===== src/rtl/hazard_detect_unit_pkg.sv =====
// hazard_detect_unit_pkg: shared widths, the shadow-pipeline entry type and the source-match helper
//   REG_ADDR_LEN  register-file address width
//   shadow_t      in-flight {dest, wb, mr} record kept per stage
//   HAZ_BUBBLE    zeroed shadow entry inserted on stall, flush or invalid ID
//   src_match     producer in a stage writes a register the ID instruction reads
package hazard_detect_unit_pkg;
  localparam int REG_ADDR_LEN = 5;
  typedef struct packed {
    logic [REG_ADDR_LEN-1:0] dest;
    logic                    wb;
    logic                    mr;
  } shadow_t;
  localparam shadow_t HAZ_BUBBLE = '0;
  // R0 is hardwired, so a write to it never creates a dependency
  function automatic logic src_match(
    input shadow_t                 s,
    input logic [REG_ADDR_LEN-1:0] src1,
    input logic [REG_ADDR_LEN-1:0] src2,
    input logic                    uses_src2
  );
    return s.wb && s.dest != '0 && (s.dest == src1 || (uses_src2 && s.dest == src2));
  endfunction
endpackage


===== src/rtl/hazard_detect_unit_sat_counter.sv =====
// sat_counter: performance counter that counts up on inc and holds at all-ones
//   clk, rst_n  clock and asynchronous active-low reset
//   inc         count this cycle
//   count       current value, never wraps
module sat_counter #(
  parameter int W = 16
) (
  input  logic         clk,
  input  logic         rst_n,
  input  logic         inc,
  output logic [W-1:0] count
);
  always_ff @(posedge clk or negedge rst_n)
    if (!rst_n) count <= '0;
    else if (inc && !(&count)) count <= count + 1'b1;
endmodule


===== src/rtl/hazard_detect_unit.sv =====
// hazard_detect_unit: load-use/RAW hazard detection with branch-flush priority and stall/flush counters
//   id_*            ID-stage instruction fields (sources, dest, WB_EN, MEM_R_EN)
//   branch_taken    EXE resolved a taken branch; flushes IF-ID
//   forward_en      forwarding active: only load-use stalls remain
//   hazard_detected bubble the ID instruction; freeze mirrors it for PC/IF-ID
//   flush           clear IF-ID
//   stall_count     saturating count of stall cycles
//   flush_count     saturating count of flush cycles
module hazard_detect_unit #(
  parameter int REG_ADDR_LEN = hazard_detect_unit_pkg::REG_ADDR_LEN,
  parameter int CNT_W        = 16
) (
  input  logic                    clk,
  input  logic                    rst_n,
  input  logic                    id_valid,
  input  logic [REG_ADDR_LEN-1:0] id_src1,
  input  logic [REG_ADDR_LEN-1:0] id_src2,
  input  logic                    id_uses_src2,
  input  logic [REG_ADDR_LEN-1:0] id_dest,
  input  logic                    id_wb_en,
  input  logic                    id_mem_r_en,
  input  logic                    branch_taken,
  input  logic                    forward_en,
  output logic                    hazard_detected,
  output logic                    freeze,
  output logic                    flush,
  output logic [CNT_W-1:0]        stall_count,
  output logic [CNT_W-1:0]        flush_count
);
  import hazard_detect_unit_pkg::*;
  shadow_t exe, mem;
  logic match_exe, match_mem, raw_hazard;
  assign match_exe = src_match(exe, id_src1, id_src2, id_uses_src2);
  assign match_mem = src_match(mem, id_src1, id_src2, id_uses_src2);
  // With forwarding only a load in EXE is too late; without it, WB is covered by the write-first register file
  assign raw_hazard = forward_en ? match_exe && exe.mr : match_exe || match_mem;
  // A taken branch means the ID instruction is on the wrong path, so flush wins over stall
  assign flush           = rst_n && branch_taken;
  assign hazard_detected = rst_n && id_valid && raw_hazard && !branch_taken;
  assign freeze          = hazard_detected;
  // The bubble clears match_exe next cycle, which is what ends a stall
  always_ff @(posedge clk or negedge rst_n)
    if (!rst_n) begin
      exe <= HAZ_BUBBLE;
      mem <= HAZ_BUBBLE;
    end else begin
      mem <= exe;
      exe <= (hazard_detected || flush || !id_valid) ? HAZ_BUBBLE
                                                     : shadow_t'{id_dest, id_wb_en, id_mem_r_en};
    end
  sat_counter #(.W(CNT_W)) u_stall_cnt (.clk(clk), .rst_n(rst_n), .inc(hazard_detected), .count(stall_count));
  sat_counter #(.W(CNT_W)) u_flush_cnt (.clk(clk), .rst_n(rst_n), .inc(flush), .count(flush_count));
endmodule


===== config.mk =====
export PLATFORM = ihp-sg13g2
export DESIGN_NAME = hazard_detect_unit
export DESIGN_NICKNAME = d
export VERILOG_FILES = /design/src/rtl/hazard_detect_unit_pkg.sv /design/src/rtl/hazard_detect_unit_sat_counter.sv /design/src/rtl/hazard_detect_unit.sv
export SDC_FILE = /design/constraint.sdc
export NUM_CORES = 1
export LEC_CHECK = 0
export BUFFER_PORTS_ARGS = -buffer_cell sg13g2_buf_4
export CAP_MARGIN = 10
export CORE_MARGIN = 20
export CORE_UTILIZATION = 40
export DETAILED_ROUTE_END_ITERATION = 16
export PLACE_DENSITY = 0.59
export REMOVE_ABC_BUFFERS = 1
export SLEW_MARGIN = 20
export SYNTH_ARGS = -nofsm -noshare
export SYNTH_HDL_FRONTEND = slang
export SYNTH_SLANG_ARGS = --single-unit
export TNS_END_PERCENT = 1

===== constraint.sdc =====
create_clock -name clk -period 1.75 [get_ports clk]
set_clock_uncertainty 0.15 [all_clocks]
set_input_delay 0.175 -clock clk [delete_from_list [all_inputs] [get_ports clk]]
set_output_delay 0.175 -clock clk [all_outputs]
set_load 0.02 [all_outputs]

==> impl_metrics.py, run 1 <==
metrics = {
    "power_and_ir_drop": {
        "p_sw_mw": 0.406,
        "power_frac_clock_pct": 18.4,
        "p_int_mw": 1.85,
        "pwr-share-seq_pct": 68.7,
        "power_frac_comb_pct": 12.9,
        "ir_drop_mv": 4.84,
        "switching_share_pct": 18.0,
        "power_mw": 2.25,
        "static-leakage-power_nw": 314,
        "cellPowerDensity_mw_per_mm2": 416,
    },
    "cts": {
        "clkSinkCount": 45,
        "tritoncts": "built",
        "clk_latency_ns": 0.23,
        "cts-root-buf": "buf_4",
        "clkTransAtPathRegs_ns": 0.05,
        "cts_buffers": 9,
        "htreeDepth": 3,
        "clock_path_buffers": 2,
    },
    "yosys": {
        "synth_cells": 212,
        "netlist_top_cells_area": "dfrbpq_1 (54%), xor2_1 (12%), and4_1 (3.9%)",
        "yosys.area.top_type_share_pct": 53.7,
        "ys_ff_latch": 45,
        "yosysSeqAreaShare_pct": 53.7,
        "ys.flop_type": "dfrbpq_1",
        "avgSynthCellArea_um2": 19.4,
        "yosys_warnings": 1,
        "ys_types": 28,
        "synth.largest_area_cell": "dfrbpq_1",
        "syn_area_mm2": 0.00410,
    },
    "timing": {
        "worst_pin_slew_ns": 0.261,
        "setup_viol": 0,
        "max_freq_mhz": 598,
        "fin_ws_ns": 0.0766,
        "max_slew_margin_pct": 89.6,
        "layout_worst_path_cycle_share_pct": 95.6,
        "drv_slew": 0,
        "drv_fanout": 0,
        "min_period_ns": 1.67,
        "hold_viol": 0,
    },
    "placement": {
        "hpwl_um": 5770,
        "gp_congestion": 0.518,
        "post-place-cells": 279,
        "numPortBuffers": 57,
        "place_ws_ns": 0.0629,
    },
    "setup_path": {
        "r2r_slack_ns": 0.08,
        "cp_max_fo": 8,
        "crit_path_cell_trace": "nor4_2 -> nor2b_2 -> nor4_1 -> buf_1 -> nor2b_2 -> nor2_2 -> and4_1 -> dlygate4sd3_1",
        "endpoint_kind": "flop",
        "cp.required_ns": 1.71,
        "cpPeakStageDelay_ns": 0.37,
        "worst_setup_path_start_kind": "flop",
        "arrival_ns": 1.63,
        "cp_slowest_cell": "dlygate4sd3_1",
        "setup.worst_path.class": "flop to flop",
        "crit_top_cell": "nor2b_2",
    },
    "route": {
        "wl_per_cell_um": 24.2,
        "drtIter0Drc": 68,
        "drtAntennaViolNets": 0,
        "avgViaCountPerCell": 5.71,
        "vias": 1758,
        "wl_um": 7460,
        "route.detailed.drc": 0,
        "drt_pass1_iterations": 3,
    },
    "floorplan": {
        "die_h_um": 141,
        "ios": 58,
        "taps": 0,
        "rows": 26,
        "initial_utilization_pct": 41.4,
        "fp.dieW_um": 141,
        "core_mm2": 0.00991,
        "die_area_mm2": 0.0200,
    },
    "finish": {
        "area_growth_pct": 32.0,
        "multiInputGateArea_mm2": 0.00180,
        "post-route-util_pct": 54.7,
        "fin_nets": 330,
        "fillCellCount": 556,
        "n_antenna_cell": 0,
        "seq_area_mm2": 0.00221,
        "drive_above_1_share_pct": 27.6,
        "finalNonFillerCells": 308,
    },
    "grt": {
        "antenna_found_initial": 0,
        "grt-ovfl-total": 0,
        "first_global_vias": 1890,
        "grtUsageTotal_pct": 5.30,
        "grt_pass1_wl_um": 11800,
        "grt_max_degree": 9,
    },
    "run": {
        "cap_viol_max_count": 0,
    },
    "worst_hold_path": {
        "hp-class": "flop to flop",
    },
    "status": {
        "status": "finished clean",
    },
}
[final timing paths]
kind,startpoint,to,cells after the start
max reg2reg,mem[5],exe[3],8
max in group asynchronous,rst_n,u_stall_cnt.count[0],3
min,exe[1],mem[1],0
min reg2reg,exe[1],mem[1],0
min in group asynchronous,rst_n,u_flush_cnt.count[9],2
max,mem[5],exe[3],8
[cell usage in the layout (no fill, tap or decap), types with 5 or more instances in the layout]
master,instances
a21oi_1,13
nor4_1,5
nand3_1,9
nand4_1,9
nor3_1,5
dfrbpq_1,40
dfrbpq_2,5
and4_1,11
xor2_1,35
buf_1,12
dlygate4sd3_1,15
buf_4,66
nor2_1,7
xnor2_1,11
inv_1,15
nand2_1,12
[layer usage]
layer / wire (um) / share of wire (%) / GRT usage [%]
Metal2: 3970 / 53 / 12.8
Metal3: 3430 / 46 / 8.87
Metal4: 60 / 0.80 / 0
Metal5: 0 / 0 / 0
[timing repair]
| action | 4_1_cts | 5_1_grt |
|---|---|---|
| setup buffers | 0 | 2 |
| hold buffers | 15 | 0 |
| cloned | 0 | 0 |
| resized for setup | 1 | 9 |
| pin swaps | 0 | 2 |
| hold endpoints to repair | 10 | 0 |
| setup endpoints to repair | 2 | 18 |
[power by group through the flow]
stage / clock, mW / combinational, mW / sequential [mW]
2_1_floorplan: 0 / 0.0883 / 1.59
3_3_place_gp: 0 / 0.269 / 1.56
3_5_place_dp: 0 / 0.270 / 1.56
4_1_cts: 0.434 / 0.291 / 1.54
5_1_grt: 0.474 / 0.308 / 1.56
6_report: 0.416 / 0.290 / 1.55
[layout make-up]
| cell class | instances | share of cell area (%) |
|---|---|---|
| Timing Repair Buffer | 87 | 21.9 |
| Inverter | 12 | 1.21 |
| Clock buffer | 9 | 2.41 |
| Multi-Input combinational cell | 152 | 33.3 |
| Clock inverter | 3 | 0.302 |
| Sequential cell | 45 | 40.9 |
[state kept, by name (all words and copies together) (netlist names)]
register	cells
u_stall_cnt.count	16
mem	6
exe	7
u_flush_cnt.count	16
[critical path: cells and delay by family (launching register included)]
family	cells	cell delay (ns)
buf+inv	2	0.45
flops	1	0.21
simple gates	6	0.76
[cell usage after synthesis, types with 3 or more instances]
cell type,number
xnor2_1,11
nor3_1,5
nor4_2,3
nor2b_1,3
nor4_1,6
nand2b_1,4
a22oi_1,3
inv_1,12
nand2_1,12
and4_1,11
dfrbpq_1,45
a21oi_1,13
and2_1,3
and3_1,3
nand3_1,9
nor2_1,9
xor2_1,35
nand4_1,9
[logic make-up after synthesis]
kind of cell / count (synthesis) / share of synthesized area (%)
AND/OR/NAND/NOR: 83 / 21.1
AO/OA/AOI/OAI: 21 / 5.08
multiplexers: 2 / 0.885
flip-flops: 45 / 53.7
XOR/XNOR: 46 / 16.3
buffers and inverters: 15 / 2.92
[through the flow]
stage / hold WS [ns] / setup TNS [ns] / instance area, um2
final: 0.0612 / 0 / 5420
after detailed placement: 0.0500 / 0 / 4970
after global placement: 0.0506 / 0 / 4970
after global routing: 0.0703 / -0.0182 / 5420
after floorplan: 0.0431 / 0 / 4050
after CTS: 0.0603 / 0 / 5370
(Power assumes the default switching activity.)
==> run 2, diff against run 1 <==
- PLACE_DENSITY: 0.59 -> 0.61
- clock period: 1.75 -> 1.4 ns (I/O delays scaled with it)
==> impl_metrics.py, run 2 (synthesis results as in run 1) <==
metrics = {
    "finish": {
        "area_growth_pct": 41.0,
        "fin_nets": 367,
        "post-route-util_pct": 58.4,
        "n_antenna_cell": 0,
        "finalNonFillerCells": 345,
        "reg_top3": "u_flush_cnt.count x16, u_stall_cnt.count x16, exe x7",
        "drive_above_1_share_pct": 32.2,
        "final_common_cell": "buf_4",
        "mostFrequentLayoutCells": "buf_4 (65), buf_1 (50), dfrbpq_1 (37)",
    },
    "timing": {
        "fin_ws_ns": -0.0913,
        "max_freq_mhz": 671,
        "rsz0062_at_grt": "true",
        "drv_slew": 0,
        "worst_pin_slew_ns": 0.237,
        "setup_viol": 15,
        "layout_worst_path_cycle_share_pct": 107,
        "min_period_ns": 1.49,
        "hold_viol": 0,
        "drv_fanout": 0,
        "max_slew_margin_pct": 90.5,
    },
    "floorplan": {
        "initial_utilization_pct": 41.4,
        "core_mm2": 0.00991,
        "fp.dieW_um": 141,
        "ios": 58,
        "taps": 0,
        "die_h_um": 141,
        "rows": 26,
        "die_area_mm2": 0.0200,
    },
    "power_and_ir_drop": {
        "ir_drop_mv": 4.23,
        "static-leakage-power_nw": 295,
        "power_mw": 2.84,
        "cellPowerDensity_mw_per_mm2": 491,
    },
    "grt": {
        "first_global_vias": 1995,
        "grt_max_degree": 9,
        "antenna_found_initial": 0,
        "grt-ovfl-total": 0,
        "grtUsageTotal_pct": 5.82,
        "grt_pass1_wl_um": 12700,
    },
    "cts": {
        "tritoncts": "built",
        "clkTransAtPathRegs_ns": 0.04,
        "clkSinkCount": 45,
        "cts-root-buf": "buf_4",
        "htreeDepth": 3,
        "clock_path_buffers": 2,
        "cts_buffers": 9,
        "clk_latency_ns": 0.23,
    },
    "setup_path": {
        "cp.required_ns": 1.35,
        "setup.worst_path.class": "flop to flop",
        "worst_setup_path_start_kind": "flop",
        "cpPeakStageDelay_ns": 0.20,
        "crit_path_start": "mem[3]",
        "worstReg2RegStart": "mem[3]",
        "endpoint_kind": "flop",
        "cp_slowest_cell": "dfrbpq_2",
        "crit_top_cell": "xor2_1",
        "crit_path_cell_trace": "xor2_1 -> nor4_2 -> a22oi_1 -> buf_1 -> nand3b_1 -> buf_4 -> a21oi_1 -> xor2_1",
        "cp_max_fo": 8,
        "arrival_ns": 1.44,
    },
    "status": {
        "status": "finished with violations",
        "failed_checks": "setup timing",
    },
    "route": {
        "drtAntennaViolNets": 0,
        "route.detailed.drc": 0,
        "drt_pass1_iterations": 4,
        "wl_um": 8220,
        "drtIter0Drc": 134,
        "avgViaCountPerCell": 5.39,
        "vias": 1860,
        "wl_per_cell_um": 23.8,
    },
    "placement": {
        "post-place-cells": 319,
        "place_ws_ns": -0.0696,
        "numPortBuffers": 57,
        "gp_congestion": 0.533,
        "hpwl_um": 6480,
    },
    "worst_hold_path": {
        "hold_start": "branch_taken",
        "hp-class": "input port to flop",
    },
    "run": {
        "cap_viol_max_count": 0,
    },
}
## run 2: final timing paths
| check | endpoint | slack [ns] | cells after the start |
|---|---|---|---|
| setup / recovery | u_stall_cnt.count[7] | -0.09 | 8 |
| hold / removal | u_flush_cnt.count[9] | 0.05 | 4 |
| setup reg to reg | u_stall_cnt.count[7] | -0.09 | 8 |
| hold reg to reg | mem[1] | 0.06 | 0 |
| max in group asynchronous | u_stall_cnt.count[4] | 0.37 | 5 |
| min in group asynchronous | exe[4] | 0.23 | 3 |
## run 2: cell type report
type	count	area, um2
sequential	45	2220
timing repair buffer	124	1450
inverter	12	67.1
clock inverter	3	16.3
multi-input combinational	152	1900
clock buffer	9	131
fill	540	4120
## run 2: timing repair
item,in CTS,in global routing
hold buffers,7,0
hold endpoints to repair,7,0
endpoints found under the setup margin,23,38
setup buffers,5,2
gates resized for setup,35,6
pin swaps,17,11
## run 2: where the power goes
part,switching (mW),internal (mW),total [mW]
Sequential,0.0503,1.86,1.91
Clock,0.265,0.242,0.508
Combinational,0.199,0.225,0.424
Total,0.515,2.33,2.84
## run 2: routing by layer
layer | global-route usage, % | wire length (um) | vias up
Metal5 | 0 | 0 | -
Metal3 | 9.31 | 3530 | 18
Metal2 | 14.6 | 4620 | 798
Metal4 | 0 | 72 | 0
Metal1 | - | - | 1044
## run 2: metrics by stage
step / TNS (ns) / instance area (um2) / hold WS [ns]
floorplan: -1.54 / 4050 / 0.0431
global placement: -0.292 / 5280 / 0.0478
detailed placement: -0.595 / 5280 / 0.0484
CTS: -0.402 / 5740 / 0.0419
global route: -2.64 / 5780 / 0.0392
finish: -0.759 / 5780 / 0.0546
## run 2: critical path: cells and delay by family (launching register included)
family / cells / cell delay (ns)
DFF: 1 / 0.20
xor gates and xnor gates: 2 / 0.23
and+or+nand+nor: 2 / 0.32
AOI/OAI and AO/OA: 2 / 0.21
buffers and inverters: 2 / 0.25
==> run 3, diff against run 2 <==
- PLACE_DENSITY: 0.61 -> 0.62
- SYNTH_HIERARCHICAL: unset -> 1
==> impl_metrics.py, run 3 <==
metrics = {
    "cts": {
        "cts-root-buf": "buf_4",
        "tritoncts": "built",
        "clock_path_buffers": 2,
        "cts_buffers": 9,
        "clkTransAtPathRegs_ns": 0.05,
        "clk_latency_ns": 0.22,
        "htreeDepth": 3,
        "clkSinkCount": 45,
    },
    "floorplan": {
        "taps": 0,
        "ios": 58,
        "rows": 25,
        "die_area_mm2": 0.0195,
        "core_mm2": 0.00939,
        "die_h_um": 140,
        "initial_utilization_pct": 42.4,
        "fp.dieW_um": 140,
    },
    "power_and_ir_drop": {
        "p_sw_mw": 0.510,
        "static-leakage-power_nw": 276,
        "cellPowerDensity_mw_per_mm2": 501,
        "ir_drop_mv": 3.89,
        "power_frac_comb_pct": 12.9,
        "p_int_mw": 2.28,
        "switching_share_pct": 18.3,
        "pwr-share-seq_pct": 68.7,
        "power_frac_clock_pct": 18.4,
    },
    "yosys": {
        "ys_ff_latch": 45,
        "netlist_top_cells_area": "dfrbpq_1 (55%), xor2_1 (8.7%), nor2_1 (3.6%)",
        "yosysSeqAreaShare_pct": 55.3,
        "synth_cells": 211,
        "yosys.area.top_type_share_pct": 55.3,
        "synth_commonest_cells": "dfrbpq_1 (45), xor2_1 (24), nor2_1 (20)",
        "synth.largest_area_cell": "dfrbpq_1",
        "ys_types": 26,
        "ys.flop_type": "dfrbpq_1",
        "syn_area_mm2": 0.00398,
        "yosysMostFrequentCell": "dfrbpq_1",
        "avgSynthCellArea_um2": 18.9,
        "yosys_warnings": 5,
    },
    "timing": {
        "max_slew_margin_pct": 90.3,
        "layout_worst_path_cycle_share_pct": 122,
        "drv_fanout": 0,
        "worst_pin_slew_ns": 0.243,
        "hold_viol": 0,
        "fin_ws_ns": -0.304,
        "rsz0062_at_grt": "true",
        "setup_viol": 25,
        "min_period_ns": 1.70,
        "tns_ns": -5.55,
        "max_freq_mhz": 587,
        "drv_slew": 0,
    },
    "finish": {
        "reg_top3": "u_flush_cnt/count x16, u_stall_cnt/count x16, exe x7",
        "fin_area_mm2": 0.00556,
        "area_growth_pct": 39.5,
        "mostFrequentLayoutCells": "buf_4 (67), dfrbpq_1 (39), buf_1 (35)",
        "drive_above_1_share_pct": 33.4,
        "final_common_cell": "buf_4",
        "n_antenna_cell": 0,
        "fin_nets": 357,
    },
    "route": {
        "drtIter0Drc": 74,
        "vias": 1827,
        "drt_pass1_iterations": 4,
        "avgViaCountPerCell": 5.45,
        "wl_per_cell_um": 24.0,
        "wirelength_metal2_um": 4910,
        "route.detailed.drc": 0,
        "dr_wl_metal3_um": 3080,
        "wl_um": 8030,
        "metal4_length_um": 33,
        "drtAntennaViolNets": 0,
    },
    "placement": {
        "hpwl_um": 6290,
        "dpl_cell_area_mm2": 0.00509,
        "numPortBuffers": 57,
        "gp_congestion": 0.492,
    },
    "grt": {
        "grt_max_degree": 9,
        "grt-ovfl-total": 0,
        "antenna_found_initial": 0,
        "grtUsageTotal_pct": 5.71,
        "first_global_vias": 1974,
        "grt_pass1_wl_um": 12400,
    },
    "setup_path": {
        "cpPeakStageDelay_ns": 0.20,
        "crit_top_cell": "nor4_2",
        "arrival_ns": 1.66,
        "setup.worst_path.class": "flop to flop",
        "cp.required_ns": 1.35,
        "cp_max_fo": 3,
        "endpoint_kind": "flop",
        "worst_setup_path_start_kind": "flop",
        "cp_top_family": "simple AND/OR/NAND/NOR gates",
        "crit_buf_inv": 1,
        "crit_path_cell_trace": "xor2_1 -> nor4_2 -> a22oi_1 -> nor4_2 -> or2_1 -> and4_1 -> nand2b_1 -> buf_4 -> nor4_2 -> xor2_1",
        "path_depth": 10,
        "reg2reg_depth": 10,
        "cp_slowest_cell": "dfrbpq_2",
    },
    "run": {
        "cap_viol_max_count": 0,
    },
    "worst_hold_path": {
        "hp-class": "input port to flop",
        "hold_path_depth": 4,
    },
    "status": {
        "status": "finished with violations",
        "failed_checks": "setup timing",
    },
}
run 3: tightest hold or removal path, stage by stage:
cell and delay [ns]:
buf_4 0.06, buf_1 0.12, nand3_1 0.06, nor3_1 0.03
run 3: power by group through the flow:
stage | Combinational [mW] | Sequential, mW | Clock, mW
2_1_floorplan | 0.0993 | 1.96 | 0
3_3_place_gp | 0.341 | 1.93 | 0
3_5_place_dp | 0.345 | 1.94 | 0
4_1_cts | 0.361 | 1.92 | 0.530
5_1_grt | 0.389 | 1.93 | 0.573
6_report | 0.359 | 1.92 | 0.512
run 3: routing by layer:
metal | global-route usage (%) | up-vias | part of all wire [%]
Metal3 | 8.04 | 8 | 38
Metal4 | 0 | 0 | 0.41
Metal1 | - | 1017 | -
Metal5 | 0 | - | 0
Metal2 | 15.8 | 802 | 61
run 3: cells by family after synthesis:
family	share of synthesized area, %
simple gates	25.9
flops	55.3
mux	1.91
xor+xnor	11.7
compound gates	3.96
buf+inv	1.28
run 3: final timing paths:
path	startpoint	endpoint	slack [ns]
max	mem[2]	u_stall_cnt/count[10]	-0.30
min reg2reg	exe[1]	mem[1]	0.07
min in group asynchronous	rst_n	u_stall_cnt/count[4]	0.07
max reg2reg	mem[2]	u_stall_cnt/count[10]	-0.30
min	id_valid	exe[0]	0.06
max in group asynchronous	rst_n	u_flush_cnt/count[8]	0.48
run 3: what timing repair did:
item,in CTS,in global routing
setup endpoints to repair,18,25
endpoints found under the hold margin,7,0
gates resized for setup,18,9
hold buffers,7,0
setup buffers,12,0
pin swaps,11,4
run 3: through the flow:
stage          std cells  hold slack, ns  power (mW)  setup WS (ns)  util (%)
2_1_floorplan        210          0.0440        2.06         -0.572         -
3_3_place_gp         305          0.0457        2.27         -0.378      54.2
3_5_place_dp         305          0.0494        2.28         -0.422      54.2
4_1_cts              335          0.0415        2.81         -0.295      58.9
5_1_grt              335          0.0509        2.89         -0.395      59.2
6_report             335          0.0563        2.79         -0.304      59.2
run 3: cell type report:
type | count | area (um2)
clock buffer | 9 | 131
clock inverter | 3 | 16.3
fill | 496 | 3830
inverter | 8 | 43.5
multi-input combinational | 157 | 1810
sequential | 45 | 2220
timing repair buffer | 113 | 1340
